$ cat src/rtl/gate_pkg.sv
// gate_pkg: shared FSM state encoding and beam polarity for the gate sensor decoder.
package gate_pkg;
    localparam logic [3:0] IDLE       = 4'd0;
    localparam logic [3:0] EN1        = 4'd1;
    localparam logic [3:0] EN2        = 4'd2;
    localparam logic [3:0] EN3        = 4'd3;
    localparam logic [3:0] EX1        = 4'd4;
    localparam logic [3:0] EX2        = 4'd5;
    localparam logic [3:0] EX3        = 4'd6;
    localparam logic [3:0] REJECT     = 4'd7;
    localparam logic [3:0] WAIT_CLEAR = 4'd8;
    localparam logic       BEAM_BLOCKED = 1'b1;
endpackage

$ cat src/rtl/sensor_debounce.sv
// sensor_debounce: 2-flop synchroniser followed by a stable-count debouncer for one raw beam.
module sensor_debounce
    import gate_pkg::*;
#(
    parameter int DEBOUNCE_CYCLES = 16
) (
    input  logic clk,
    input  logic reset,
    input  logic raw,
    output logic clean
);
    localparam int CW = $clog2(DEBOUNCE_CYCLES + 1);
    logic [1:0]    sync_q, sync_d;
    logic [CW-1:0] cnt_q, cnt_d;
    logic          clean_q, clean_d;
    always_comb begin
        sync_d  = {sync_q[0], raw};
        cnt_d   = (sync_q[1] != clean_q) ? cnt_q + 1'b1 : '0;
        clean_d = clean_q;
        if (cnt_d == CW'(DEBOUNCE_CYCLES)) begin
            clean_d = sync_q[1];
            cnt_d   = '0;
        end
    end
    always_ff @(posedge clk or negedge reset) begin
        if (!reset) begin
            sync_q  <= {2{~BEAM_BLOCKED}};
            cnt_q   <= '0;
            clean_q <= ~BEAM_BLOCKED;
        end else begin
            sync_q  <= sync_d;
            cnt_q   <= cnt_d;
            clean_q <= clean_d;
        end
    end
    assign clean = clean_q;
endmodule

$ cat src/rtl/gate_sensor_decoder.sv
// gate_sensor_decoder: debounces two gate beams and decodes crossing direction into car pulses and barrier control.
// Define GATE_TIMEOUT_EN to add a crossing timeout with WAIT_CLEAR recovery and a fault pulse.
module gate_sensor_decoder
    import gate_pkg::*;
#(
    parameter int DEBOUNCE_CYCLES = 16,
    parameter int TIMEOUT_CYCLES  = 1024
) (
    input  logic clk,
    input  logic reset,
    input  logic beam_out,
    input  logic beam_in,
    input  logic full,
    output logic car_enter,
    output logic car_leave,
    output logic gate_open,
    output logic fault
);
    logic       clean_out, clean_in, o, i;
    logic [3:0] state_q, state_d;
    logic       gate_open_q, gate_open_d, car_enter_q, car_enter_d, car_leave_q, car_leave_d;

    sensor_debounce #(.DEBOUNCE_CYCLES(DEBOUNCE_CYCLES)) u_deb_out (
        .clk(clk), .reset(reset), .raw(beam_out), .clean(clean_out)
    );
    sensor_debounce #(.DEBOUNCE_CYCLES(DEBOUNCE_CYCLES)) u_deb_in (
        .clk(clk), .reset(reset), .raw(beam_in), .clean(clean_in)
    );

    assign o = clean_out == BEAM_BLOCKED;
    assign i = clean_in == BEAM_BLOCKED;

`ifdef GATE_TIMEOUT_EN
    localparam int TW = $clog2(TIMEOUT_CYCLES + 1);
    logic [TW-1:0] timer_q, timer_d;
    logic          fault_q, fault_d, timed, expired;
    assign timed   = state_q != IDLE && state_q != WAIT_CLEAR;
    assign expired = timed && timer_q == TW'(TIMEOUT_CYCLES - 1);
    always_comb timer_d = (state_d != state_q || !timed) ? '0 : timer_q + 1'b1;
    always_ff @(posedge clk or negedge reset) begin
        if (!reset) begin
            timer_q <= '0;
            fault_q <= 1'b0;
        end else begin
            timer_q <= timer_d;
            fault_q <= fault_d;
        end
    end
    assign fault = fault_q;
`else
    logic unused_timeout;
    assign unused_timeout = ^TIMEOUT_CYCLES;
    assign fault = 1'b0;
`endif

    always_ff @(posedge clk or negedge reset) begin
        if (!reset) begin
            state_q     <= IDLE;
            gate_open_q <= 1'b0;
            car_enter_q <= 1'b0;
            car_leave_q <= 1'b0;
        end else begin
            state_q     <= state_d;
            gate_open_q <= gate_open_d;
            car_enter_q <= car_enter_d;
            car_leave_q <= car_leave_d;
        end
    end

    // Only adjacent transitions are taken; every other beam combination holds.
    always_comb begin
        state_d = state_q;
        case (state_q)
            IDLE:    if (o && !i) state_d = full ? REJECT : EN1; else if (!o && i) state_d = EX1;
            EN1:     if (o && i) state_d = EN2; else if (!o && !i) state_d = IDLE;
            EN2:     if (!o && i) state_d = EN3; else if (o && !i) state_d = EN1;
            EN3:     if (!o && !i) state_d = IDLE; else if (o && i) state_d = EN2;
            EX1:     if (o && i) state_d = EX2; else if (!o && !i) state_d = IDLE;
            EX2:     if (o && !i) state_d = EX3; else if (!o && i) state_d = EX1;
            EX3:     if (!o && !i) state_d = IDLE; else if (o && i) state_d = EX2;
            default: if (!o && !i) state_d = IDLE;
        endcase
`ifdef GATE_TIMEOUT_EN
        if (expired) state_d = WAIT_CLEAR;
`endif
    end

    always_comb begin
        gate_open_d = state_d == EN1 || state_d == EN2 || state_d == EN3;
        car_enter_d = state_q == EN3 && state_d == IDLE;
        car_leave_d = state_q == EX3 && state_d == IDLE;
`ifdef GATE_TIMEOUT_EN
        fault_d = state_d == WAIT_CLEAR && state_q != WAIT_CLEAR;
`endif
    end

    assign gate_open = gate_open_q;
    assign car_enter = car_enter_q;
    assign car_leave = car_leave_q;
endmodule
$ cat config.mk
export PLATFORM = ihp-sg13g2
export DESIGN_NAME = gate_sensor_decoder
export DESIGN_NICKNAME = d
export VERILOG_FILES = /design/src/rtl/gate_pkg.sv /design/src/rtl/sensor_debounce.sv /design/src/rtl/gate_sensor_decoder.sv
export SDC_FILE = /design/constraint.sdc
export NUM_CORES = 1
export LEC_CHECK = 0
export ABC_AREA = 0
export CAP_MARGIN = 20
export CORE_AREA = 24 24 87 90
export CTS_CLUSTER_DIAMETER = 200
export CTS_CLUSTER_SIZE = 6
export DETAILED_ROUTE_END_ITERATION = 6
export DIE_AREA = 0 0 111 114
export DONT_BUFFER_PORTS = 1
export PLACE_DENSITY_LB_ADDON = 0.3
export SYNTH_ARGS = -nofsm -noshare
export SYNTH_HDL_FRONTEND = slang
export SYNTH_SLANG_ARGS = --single-unit
$ cat constraint.sdc
create_clock -name clk -period 1.1 [get_ports clk]
set_input_delay 0.11 -clock clk [delete_from_list [all_inputs] [get_ports clk]]
set_output_delay 0.11 -clock clk [all_outputs]
set_load 0.01 [all_outputs]
### Word level (Yosys, flattened, before mapping)

Cells that the tools add are included.

* add/sub/neg operators: 2
* $mul: 0
* divide/modulo/power cells: 0
* magnitude comparators: 0
* equal/unequal tests: 13
* shifts and indexed selects: 0
* mux-type cells: 18
* bitwise logic cells: 0
* reductions and logical operators: 12

Operators with widths (number)
* 4-bit 2-to-1 mux: 12
* 4-bit one-hot mux with 7 select lines: 1
* 5-bit 2-to-1 mux: 4
* 4-bit by 2-bit equality test with 1-bit output (second input constant): 4
* 4-bit by 3-bit equality test with 1-bit output (second input constant): 3
* 5-bit by 1-bit adder with 5-bit output (second input constant): 2
* 5-bit equality test (second input constant): 2
* 4-bit by 1-bit equality test with 1-bit output (second input constant): 2
* 4-bit zero test: 2
* 1-bit logical AND: 6
* 3-bit 2-to-1 mux: 1
* 1-bit zero test: 2
* 1-bit logical OR: 2
* 1-bit inequality test: 2

* bits in registers: 23
* bits in latches: 0
* RAM bits: 0
* memory bits (read-only): 0
* input bits: 5
* output and inout port bits: 4
* memories kept: 0

### Longest topological paths before layout

Gate-level depths: netlist (run 1).

* depth after elaboration: 8
* gate-level depth with buffers: 7

### By module

Synthesis (run 1) repeated with hierarchy kept, for this count alone.

* cells, all modules: 103
* area, all modules: 1957.7 µm²

Modules (own cells, without submodules)
* sensor_debounce: times used 2, cells each 23, area each 553.4 µm², sequential area each 391.9 µm²
* gate_sensor_decoder: times used 1, cells each 57, area each 851.0 µm², sequential area each 342.9 µm²

### Worst setup path before layout (run 1)

OpenSTA, ideal clock, no wires.

* kind: register to register
* start: register u_deb_in.clean_q (netlist: u_deb_in.clean)
* end: register car_enter_q (netlist: car_enter)
* setup time: 0.134 ns
* arrival time: 0.817 ns
* data required time: 0.966 ns
* path slack: 0.149 ns
* cell stages (with the launch flop): 7
* path buffers: 0
* path through: dfrbpq_1 -> nor2b_1 -> nand2b_1 -> o21ai_1 -> and4_1 -> inv_2 -> nor4_2

* longest elaborated chain between the ends: 7

RTL lines
* start: declaration: RTL line sensor_debounce.sv:15 `logic clean_q, clean_d;`
* start signal: assignment: RTL line sensor_debounce.sv:29 `clean_q <= ~BEAM_BLOCKED;`
* start signal: assignment: RTL line sensor_debounce.sv:33 `clean_q <= clean_d;`
* 1-bit zero test
* 1-bit logical AND (on tied branches)
* 4-bit 2-to-1 mux (on tied branches)
* 4-bit 2-to-1 mux (on tied branches): RTL line gate_sensor_decoder.sv:78, gate_sensor_decoder.sv:75, gate_sensor_decoder.sv:76
* 4-bit one-hot mux with 7 select lines *: RTL line gate_sensor_decoder.sv:73 `case (state_q)`
* named net state_d[1]: RTL line gate_sensor_decoder.sv:20 `logic [3:0] state_q, state_d;`
* 4-bit zero test *: RTL line gate_sensor_decoder.sv:90 `car_enter_d = state_q == EN3 && state_d == IDLE;`
* 1-bit logical AND *: RTL line gate_sensor_decoder.sv:90
* named net car_enter_d: RTL line gate_sensor_decoder.sv:21 `logic gate_open_q, gate_open_d, car_enter_q, car_enter_d, car_leave_q, car_leave_d;`
* end signal: assignment: RTL line gate_sensor_decoder.sv:65 `car_enter_q <= car_enter_d;`
* end: declaration: RTL line gate_sensor_decoder.sv:21

Mark *: on every way through the listed nets, which the timed path passes. The rest lies on a longest branch.
A chain may end at the register's enable or synchronous reset.

### Final worst setup path (run 1)

* start: register state_q[3]
* end: register car_enter_q (netlist: car_enter)

RTL lines
* start: declaration: RTL line gate_sensor_decoder.sv:20
* start signal: assignment: RTL line gate_sensor_decoder.sv:63 `state_q <= state_d;`
* 4-bit by 3-bit equality test with 1-bit output, or another cell as far along: RTL line gate_sensor_decoder.sv:73
* 4-bit one-hot mux with 7 select lines *: RTL line gate_sensor_decoder.sv:73
* named net state_d[1]: RTL line gate_sensor_decoder.sv:20
* 4-bit zero test *: RTL line gate_sensor_decoder.sv:90
* 1-bit logical AND *: RTL line gate_sensor_decoder.sv:90
* named net car_enter_d: RTL line gate_sensor_decoder.sv:21

Marked as above.

==> run metrics, run 1 <==
violated checks=fanout limit; most common cell after layout, fill and taps aside=dfrbpq_1; GRT Util Overall=under 10%; Slew Viols, Final=0; Netlist cell types=29; fin util=~53%; maxcap violations=0; die width=~110 µm; CTS tree=done; Critical Path Sink Type=flip-flop; Remaining Overflow, GRT=0; fmax=978 MHz; Internal=1.26 mW; Arr. time, crit path=between 1 and 1.5 ns; latest clock arrival within the worst-skew pair=0.19 ns; 1st-pass router iterations=4; final worst-path cycle share=between 90% and 100%; Flop pwr share=about four fifths; sequential fraction of the synthesis area=58.9%; Leak=122 nW; crit path time final=slightly above 1 ns; commonest cells after routing, fill and taps aside=dfrbpq_1, nor2_1, nand2_1, buf_2, o21ai_1; Total Neg Setup Slack=0 ns; switching share of total power=around 14%; vias in the first global route=between 600 and 700; Hold WC Path Type=input pin to flip-flop; DR WL/cell=roughly 22 µm; CTS Root Cell=buf_2; Max Fanout on Critical Path=8; Metal4 WL=around 71 µm; combinational cell fraction of total power=3.1%; core area=approximately 3800 µm²; flops & latches, synth=23; # clock sinks=23; starting density of the core=50.3%; unrepaired setup endpoints after global routing=no; drt first-iter violations=about 100; post-CTS setup buffer count=0; routed vias=between 700 and 800; slew margin rel.=about 88%; H-tree Lvls=2; Netlist Area Pre-Place=between 1500 and 2000 µm²; via/cell ratio=between 6 and 7; largest net degree at the start of global routing=24; global-route wire length before repair=~4200 µm; yosys warns=1; final net count=between 100 and 150; CTS Buf Count=5; Tapcells=0; Max VDD drop=approximately 4.4 mV; initial antenna violation count=0; syn_nets=105; clock tree buffer depth=2; Hold Violations, Final=0; Metal2 wire length=about 1400 µm; Req. time, crit path=1.17 ns; final setup violating endpoints=0; synth-to-layout area growth=6.17%; Post-Route Skew=between 0.007 and 0.008 ns; Port-buffer cells=0; antenna viol nets, final=0; gp weighted congestion=between 0.4 and 0.5; HPWL Detailed=between 1500 and 2000 µm; DRC viols=0; routed wl Metal3=roughly 1100 µm; Clock power frac=roughly 18%; Boundary Pins=9; PwrDens=just over 700 nW/µm²; net switching power figure=~200 µW; syn_area_per_cell=about 19 µm²; row count=16; share of cells above drive strength 1=~12%; Top FF cell, synth=dfrbpq_1; Clk pin slew, worst setup/hold paths=0.07 ns; die area=12700 µm²; crit-path max cell delay=around 0.26 ns; max-fanout violation count=1; crit path cell chain=or3_2 -> a21oi_1 -> o21ai_1 -> and4_1 -> inv_2 -> nor4_2; crit path kind=flip-flop to flip-flop; status=finished, violations left; CP Launch Type=flip-flop; drt total wl=between 2000 and 3000 µm; diode count=0; Least-Margin Pin Slew=about 0.3 ns; chip height=between 100 and 150 µm; slowest CP cell=dfrbpq_1; Post-Synthesis Cells=100
[layer usage]
layer	GRT usage (%)	vias to the layer above	share of wire (%)
Metal5	0	-	0
Metal4	0	0	2.8
Metal3	4.35	19	43
Metal2	8.18	303	54
Metal1	-	380	-
[area by class of cell]
class	instances	area (µm²)
repair buffers	11	129
tie cells	1	7.26
clock inverters	1	5.44
inverters	5	29.0
fillers	202	1770
clock buffers	5	45.4
flip-flops and latches	23	1130
multi-input cells	67	684
[per-stage QoR]
stage	std cells	instance area, µm²	hold slack [ns]	setup slack, ns	total power [mW]
final	113	2030	0.178	0.0778	1.46
after global routing	113	2030	0.182	0.00339	1.51
after CTS	110	1970	0.0150	0.0406	1.46
after detailed placement	102	1890	0.142	0.0490	1.21
after global placement	102	1890	0.142	0.0547	1.20
after floorplan	100	1910	0.142	0.149	1.20
[power by group through the flow]
stage | Clock (mW) | Combinational (mW) | Sequential, mW
floorplan | 0 | 0.0226 | 1.18
global placement | 0 | 0.0235 | 1.18
detailed placement | 0 | 0.0241 | 1.18
CTS | 0.272 | 0.0283 | 1.16
global route | 0.305 | 0.0500 | 1.16
finish | 0.258 | 0.0447 | 1.16
[flip-flops by register name (all words and copies together), names as in the netlist]
| name | count |
|---|---|
| gate_open | 1 |
| u_deb_in.clean | 1 |
| u_deb_in.sync_q | 2 |
| u_deb_out.cnt_q | 5 |
| u_deb_out.sync_q | 2 |
| u_deb_in.cnt_q | 5 |
| u_deb_out.clean | 1 |
| car_enter | 1 |
| car_leave | 1 |
| state_q | 4 |
[worst paths after layout]
path                                            end  cells past startpoint  slack (ns)                start
worst max-delay path                      car_enter                      6        0.08           state_q[3]
worst min-delay path                     state_q[2]                      3        0.18                 full
worst max register to register            car_enter                      6        0.08           state_q[3]
worst min register to register  u_deb_out.sync_q[1]                      0        0.20  u_deb_out.sync_q[0]
max in group asynchronous        u_deb_in.sync_q[0]                      1        0.43                reset
min in group asynchronous           u_deb_out.clean                      1        0.51                reset
[worst max-delay path: cells and delay by family, from the launching register on]
family	cells	cell delay, ns
buffers and inverters	1	0.04
DFF	1	0.26
and+or+nand+nor	3	0.44
AOI/OAI and AO/OA	2	0.15
[repair_timing]
action / CTS / global route
resized for setup: 0 / 4
setup endpoints to repair: 0 / 2
hold endpoints to repair: 2 / 11
hold buffers: 2 / 3
[cell families after synthesis]
group | share of synthesized area, %
xor gates and xnor gates | 6.07
and+or+nand+nor | 21.3
buffers and inverters | 5.12
muxes | 0.949
DFF | 58.9
other | 0.380
AOI/OAI and AO/OA | 7.30
[cell usage after synthesis, drive strengths merged, types with 2 or more instances]
cell type | count | area, µm²
nor3 | 2 | 18.1
a221oi | 2 | 29.0
buf | 4 | 68.9
dfrbpq | 23 | 1130
nand3 | 3 | 27.2
and2 | 2 | 18.1
inv | 5 | 29.0
nor2b | 5 | 45.4
xnor2 | 4 | 58.1
nand2b | 3 | 27.2
o21ai | 6 | 54.4
nand4 | 4 | 43.5
xor2 | 4 | 58.1
a21oi | 5 | 45.4
nand2 | 7 | 50.8
nor2 | 12 | 90.7
No activity file was read; power rests on OpenSTA's default activity.
==> run 2: changes to the inputs <==
==> constraint.sdc (replaced) <==
create_clock -name clk -period 1.1 [get_ports clk]
set_input_delay 0.055 -clock clk [delete_from_list [all_inputs] [get_ports clk]]
set_output_delay 0.055 -clock clk [all_outputs]
set_load 0.01 [all_outputs]
==> run 2 against run 1 <==
  * The run now ends clean
  * Total power shrank 0.16%
  * Count of clock-buffer cells in the layout is the same
  * Register-to-register slack is essentially flat
  * Sequential power is essentially flat
  * Die area is the same
  * Maximum frequency grew 0.27%
  * Wire length grew 1.7%
  * Sequential share of layout area grew 0.10 points
  * Worst setup slack gained 0.0027 ns
  * Flip-flop and latch count is the same
  * Non-clock buffer count grew 2
  * Core utilization shrank 0.095 points
  * Critical path type unchanged
==> run metrics, run 2 (synthesis results as in run 1) <==
status=finished, final reports clean; Metal2 wire length=1360 µm (-0.66%); hold_ws=0.124 ns (-0.0545 ns); Req. time, crit path=1.17 ns (about the same); fin util=53.3% (-0.095 points); routed wl Metal3=1140 µm (+4.1%); Max VDD drop=4.36 mV (about the same); Remaining Overflow, GRT=0 (unchanged); initial antenna violation count=0 (unchanged); DR WL/cell=22.4 µm (about the same); unrepaired setup endpoints after global routing=no; DRC viols=0 (unchanged); Placed Area=1890 µm² (unchanged); Port-buffer cells=0 (unchanged); Clock power frac=17.6% (about the same); # clock sinks=23 (unchanged); Flop pwr share=79.4% (about the same); commonest cells after routing, fill and taps aside=dfrbpq_1, nor2_1, buf_1; GRT Util Overall=3.00% (unchanged); CP Launch Type=flip-flop; crit path time final=1.02 ns (-0.00272 ns); Boundary Pins=9 (unchanged); Total Neg Setup Slack=0 ns (unchanged); PwrDens=721 nW/µm² (about the same); Hold Violations, Final=0 (unchanged); core area=3800 µm² (unchanged); via/cell ratio=6.21 (about the same); chip height=114 µm (unchanged); latest clock arrival within the worst-skew pair=0.19 ns (about the same); net switching power figure=201 µW (-0.35%); antenna viol nets, final=0 (unchanged); Least-Margin Pin Slew=0.231 ns (-0.0703 ns); Hold WC Path Type=input pin to flip-flop; post-CTS setup buffer count=0 (unchanged); max-fanout violation count=0 (-1); Tapcells=0 (unchanged); vias in the first global route=686 (+0.73%); gp weighted congestion=0.476 (unchanged); drt total wl=2570 µm (+1.7%); Max Fanout on Critical Path=8 (unchanged); final instance area=2030 µm² (-0.18%); final net count=121 (+1.7%); Post-Route Skew=0.00972 ns (+0.00205 ns); CTS tree=done; largest net degree at the start of global routing=24 (unchanged); synth-to-layout area growth=5.98%; clock tree buffer depth=2 (unchanged); Multi-input gate area=684 µm² (unchanged); register area=1130 µm² (unchanged); starting density of the core=50.3% (unchanged); H-tree Lvls=2 (unchanged); routed vias=714 (+1.7%); Slew Viols, Final=0 (unchanged); CTS Buf Count=5 (unchanged); combinational cell fraction of total power=3.0% (about the same); final setup violating endpoints=0 (unchanged); slew margin rel.=90.8% (+2.8 points); fillers=203 (+0.50%); row count=16 (unchanged); Leak=122 nW (about the same); drt first-iter violations=91 (-13%); maxcap violations=0 (unchanged); CTS Root Cell=buf_2; final worst-path cycle share=92.7% (-0.25 points); fmax=981 MHz (+0.27%); Internal=1.26 mW (-0.13%); largest registers=u_deb_in.cnt_q x5, u_deb_out.cnt_q x5, state_q x4; switching share of total power=13.7% (-0.027 points); die area=12700 µm² (unchanged); 1st-pass router iterations=4 (unchanged); crit path kind=flip-flop to flip-flop; Clk pin slew, worst setup/hold paths=0.07 ns (about the same); Metal4 WL=78 µm (+9.9%); Arr. time, crit path=1.09 ns (about the same); global-route wire length before repair=4180 µm (unchanged); share of cells above drive strength 1=12.2% (-0.22 points); diode count=0 (unchanged); Critical Path Sink Type=flip-flop; HPWL Detailed=1750 µm (unchanged); die width=111 µm (unchanged); most common cell after layout, fill and taps aside=dfrbpq_1
[run 2: path summary, 6_finish.rpt]
check | cells past startpoint | endpoint | startpoint | slack (ns)
setup / recovery | 6 | car_enter | state_q[3] | 0.08
min in group asynchronous | 2 | u_deb_out.clean | reset | 0.51
setup reg to reg | 6 | car_enter | state_q[3] | 0.08
hold reg to reg | 0 | u_deb_out.sync_q[1] | u_deb_out.sync_q[0] | 0.20
hold / removal | 3 | state_q[2] | full | 0.12
max in group asynchronous | 3 | car_leave | reset | 0.29
[run 2: area by class of cell]
| class | instances | share of cell area, % |
|---|---|---|
| clock buffer | 5 | 2.24 |
| clock inverter | 1 | 0.269 |
| inverter | 5 | 1.43 |
| multi-input combinational | 67 | 33.8 |
| sequential | 23 | 55.8 |
| tie | 1 | 0.358 |
| timing repair buffer | 13 | 6.18 |
[run 2: stage by stage]
step           std cells  total power, mW  setup slack, ns
2_1_floorplan        100             1.20            0.149
3_3_place_gp         102             1.20           0.0547
3_5_place_dp         102             1.21           0.0490
4_1_cts              111             1.47           0.0406
5_1_grt              115             1.51          0.00339
6_report             115             1.46           0.0805
[run 2: what timing repair did]
| item | CTS | global route |
|---|---|---|
| resized for setup | 0 | 4 |
| hold endpoints to repair | 25 | 0 |
| endpoints found under the setup margin | 0 | 2 |
| hold buffers | 3 | 0 |
[run 2: worst max-delay path: stages (launching register included)]
cell and delay [ns]:
dfrbpq_1 0.26, or3_2 0.13, a21oi_1 0.06, o21ai_1 0.10
and4_1 0.19, inv_2 0.04, nor4_2 0.12
[run 2: power groups by stage]
stage | Sequential [mW] | Clock (mW) | Combinational [mW]
2_1_floorplan | 1.18 | 0 | 0.0226
3_3_place_gp | 1.18 | 0 | 0.0235
3_5_place_dp | 1.18 | 0 | 0.0241
4_1_cts | 1.16 | 0.272 | 0.0405
5_1_grt | 1.16 | 0.305 | 0.0495
6_report | 1.16 | 0.257 | 0.0441
[run 2: layer usage]
| layer | vias up | GRT usage, % | part of all wire [%] |
|---|---|---|---|
| Metal5 | - | 0 | 0 |
| Metal4 | 0 | 0 | 3.0 |
| Metal3 | 19 | 4.32 | 44 |
| Metal2 | 310 | 8.21 | 53 |
| Metal1 | 385 | - | - |
==> run 3: changes to the inputs <==
--- a/config.mk
+++ b/config.mk
@@ -13,7 +13,8 @@
 export DETAILED_ROUTE_END_ITERATION = 6
 export DIE_AREA = 0 0 111 114
 export DONT_BUFFER_PORTS = 1
-export PLACE_DENSITY_LB_ADDON = 0.3
+export PLACE_DENSITY = 0.78
+export RECOVER_POWER = 25
 export SYNTH_ARGS = -nofsm -noshare
 export SYNTH_HDL_FRONTEND = slang
 export SYNTH_SLANG_ARGS = --single-unit
==> run 3 against run 2 <==
  * Non-clock buffer count up 4
  * Wire length up 7.7%
  * Critical path depth up 1
  * First-iteration DRC count down 29%
  * Count of clock-buffer cells in the layout unchanged
  * Flip-flop and latch count unchanged
  * Maximum frequency down 2.7%
  * Clock skew up 0.0034 ns
  * Final cell count up 3.5%
  * Critical endpoint unchanged
==> run metrics, run 3 (synthesis results as in run 1) <==
1st-pass router iterations=4 (unchanged); initial antenna violation count=0 (unchanged); die area=12700 µm² (unchanged); drt total wl=2770 µm (+7.7%); HPWL Detailed=1820 µm (+4.1%); largest net degree at the start of global routing=24 (unchanged); hold_ws=0.116 ns (-0.00730 ns); share of cells above drive strength 1=14.3% (+2.1 points); Non-Filler Instances=119 (+3.5%); drt first-iter violations=65 (-29%); synth-to-layout area growth=7.97%; Arr. time, crit path=1.11 ns (+0.02 ns); status=finished, final reports clean; Hold Violations, Final=0 (unchanged); GR Util Metal2=8.83% (+0.62 points); CTS Buf Count=5 (unchanged); Leak=118 nW (-2.7%); GRT Util Overall=3.23% (+0.23 points); unrepaired setup endpoints after global routing=yes; Clk pin slew, worst setup/hold paths=0.07 ns (about the same); fin util=54.3% (+1.0 points); slew margin rel.=91.2% (+0.39 points); max-fanout violation count=0 (unchanged); Max VDD drop=6.22 mV (+43%); # clock sinks=23 (unchanged); diode count=0 (unchanged); crit path time final=1.05 ns (+0.0283 ns); fmax=954 MHz (-2.7%); Tapcells=0 (unchanged); CP Launch Type=flip-flop; final worst-path cycle share=95.2% (+2.6 points); largest registers=u_deb_in.cnt_q x5, u_deb_out.cnt_q x5, state_q x4; Placed Area=1890 µm² (+0.29%); core area=3800 µm² (unchanged); global-route Metal4 utilization=0% (unchanged); Post-Route Skew=0.0131 ns (+0.00341 ns); commonest cells after routing, fill and taps aside=dfrbpq_1, buf_1, nor2_1; Metal3 Usage GRT=4.66% (+0.34 points); CTS tree=done; starting density of the core=50.3% (unchanged); CTS Root Cell=buf_2; worst reg-to-reg setup slack=0.05 ns (-0.03 ns); maxcap violations=0 (unchanged); DRC viols=0 (unchanged); Remaining Overflow, GRT=0 (unchanged); GRT Max-Usage Layer=Metal2; row count=16 (unchanged); via/cell ratio=6.34 (+2.2%); antenna viol nets, final=0 (unchanged); gp weighted congestion=0.480 (+0.76%); Least-Margin Pin Slew=0.221 ns (-0.00969 ns); chip height=114 µm (unchanged); Max Fanout on Critical Path=8 (unchanged); global-route wire length before repair=4410 µm (+5.5%); final net count=125 (+3.3%); final setup violating endpoints=0 (unchanged); latest clock arrival within the worst-skew pair=0.21 ns (+0.02 ns); Slew Viols, Final=0 (unchanged); PwrDens=713 nW/µm² (-1.1%); clock tree buffer depth=2 (unchanged); most common cell after layout, fill and taps aside=dfrbpq_1; crit path kind=flip-flop to flip-flop; vias in the first global route=751 (+9.5%); Placed Cells=103 (+0.98%); Hold WC Path Type=input pin to flip-flop; H-tree Lvls=2 (unchanged); Critical Path Sink Type=flip-flop; DR WL/cell=23.3 µm (+4.0%); Port-buffer cells=0 (unchanged); die width=111 µm (unchanged); Req. time, crit path=1.17 ns (about the same); routed vias=755 (+5.7%); Boundary Pins=9 (unchanged); final instance area=2060 µm² (+1.9%)
run 3: cell count changes in the layout (fill, tap and decap cells not counted), sizes merged:
cell	before	now
buf	15	19
run 3: through the flow:
step	power (mW)	TNS, ns	setup slack (ns)
3_5_place_dp	1.21	0	0.0653
6_report	1.47	0	0.0523
4_1_cts	1.48	0	0.0306
5_1_grt	1.52	-0.0534	-0.0338
3_3_place_gp	1.20	0	0.0945
2_1_floorplan	1.20	0	0.149
run 3: report_power, final:
group	total [mW]	internal, mW	switching [mW]
sequential	1.16	1.15	0.0143
combinational	0.0445	0.0206	0.0239
clock	0.268	0.0938	0.174
total	1.47	1.26	0.212
run 3: final timing paths:
| kind | startpoint | endpoint | depth (start not counted) |
|---|---|---|---|
| max | u_deb_out.clean | car_enter | 7 |
| min | full | state_q[2] | 3 |
| max reg2reg | u_deb_out.clean | car_enter | 7 |
| min reg2reg | u_deb_in.sync_q[0] | u_deb_in.sync_q[1] | 0 |
| max in group asynchronous | reset | u_deb_in.cnt_q[1] | 3 |
| min in group asynchronous | reset | state_q[3] | 2 |
run 3: metal layers:
metal	wire (µm)	up-vias
Metal1	-	390
Metal5	0	-
Metal3	1190	25
Metal4	121	0
Metal2	1460	340
run 3: area by class of cell:
cell class	instances	area, µm²
Inverter	5	29.0
Timing Repair Buffer	17	152
Clock inverter	1	5.44
Clock buffer	5	45.4
Tie cell	1	7.26
Sequential cell	23	1140
Multi-Input combinational cell	67	689
Fill cell	206	1740
run 3: critical path, cell delays in order (launching register included):
cell,delay [ns]
dfrbpq_2,0.23
buf_1,0.11
o21ai_1,0.06
nand2b_1,0.08
o21ai_1,0.08
and4_1,0.19
inv_2,0.04
nor4_2,0.12
run 3: what timing repair did:
action,4_1_cts,5_1_grt
hold buffers,3,0
endpoints found under the hold margin,25,0
setup endpoints to repair,0,2
setup buffers,0,3
resized for setup,0,8
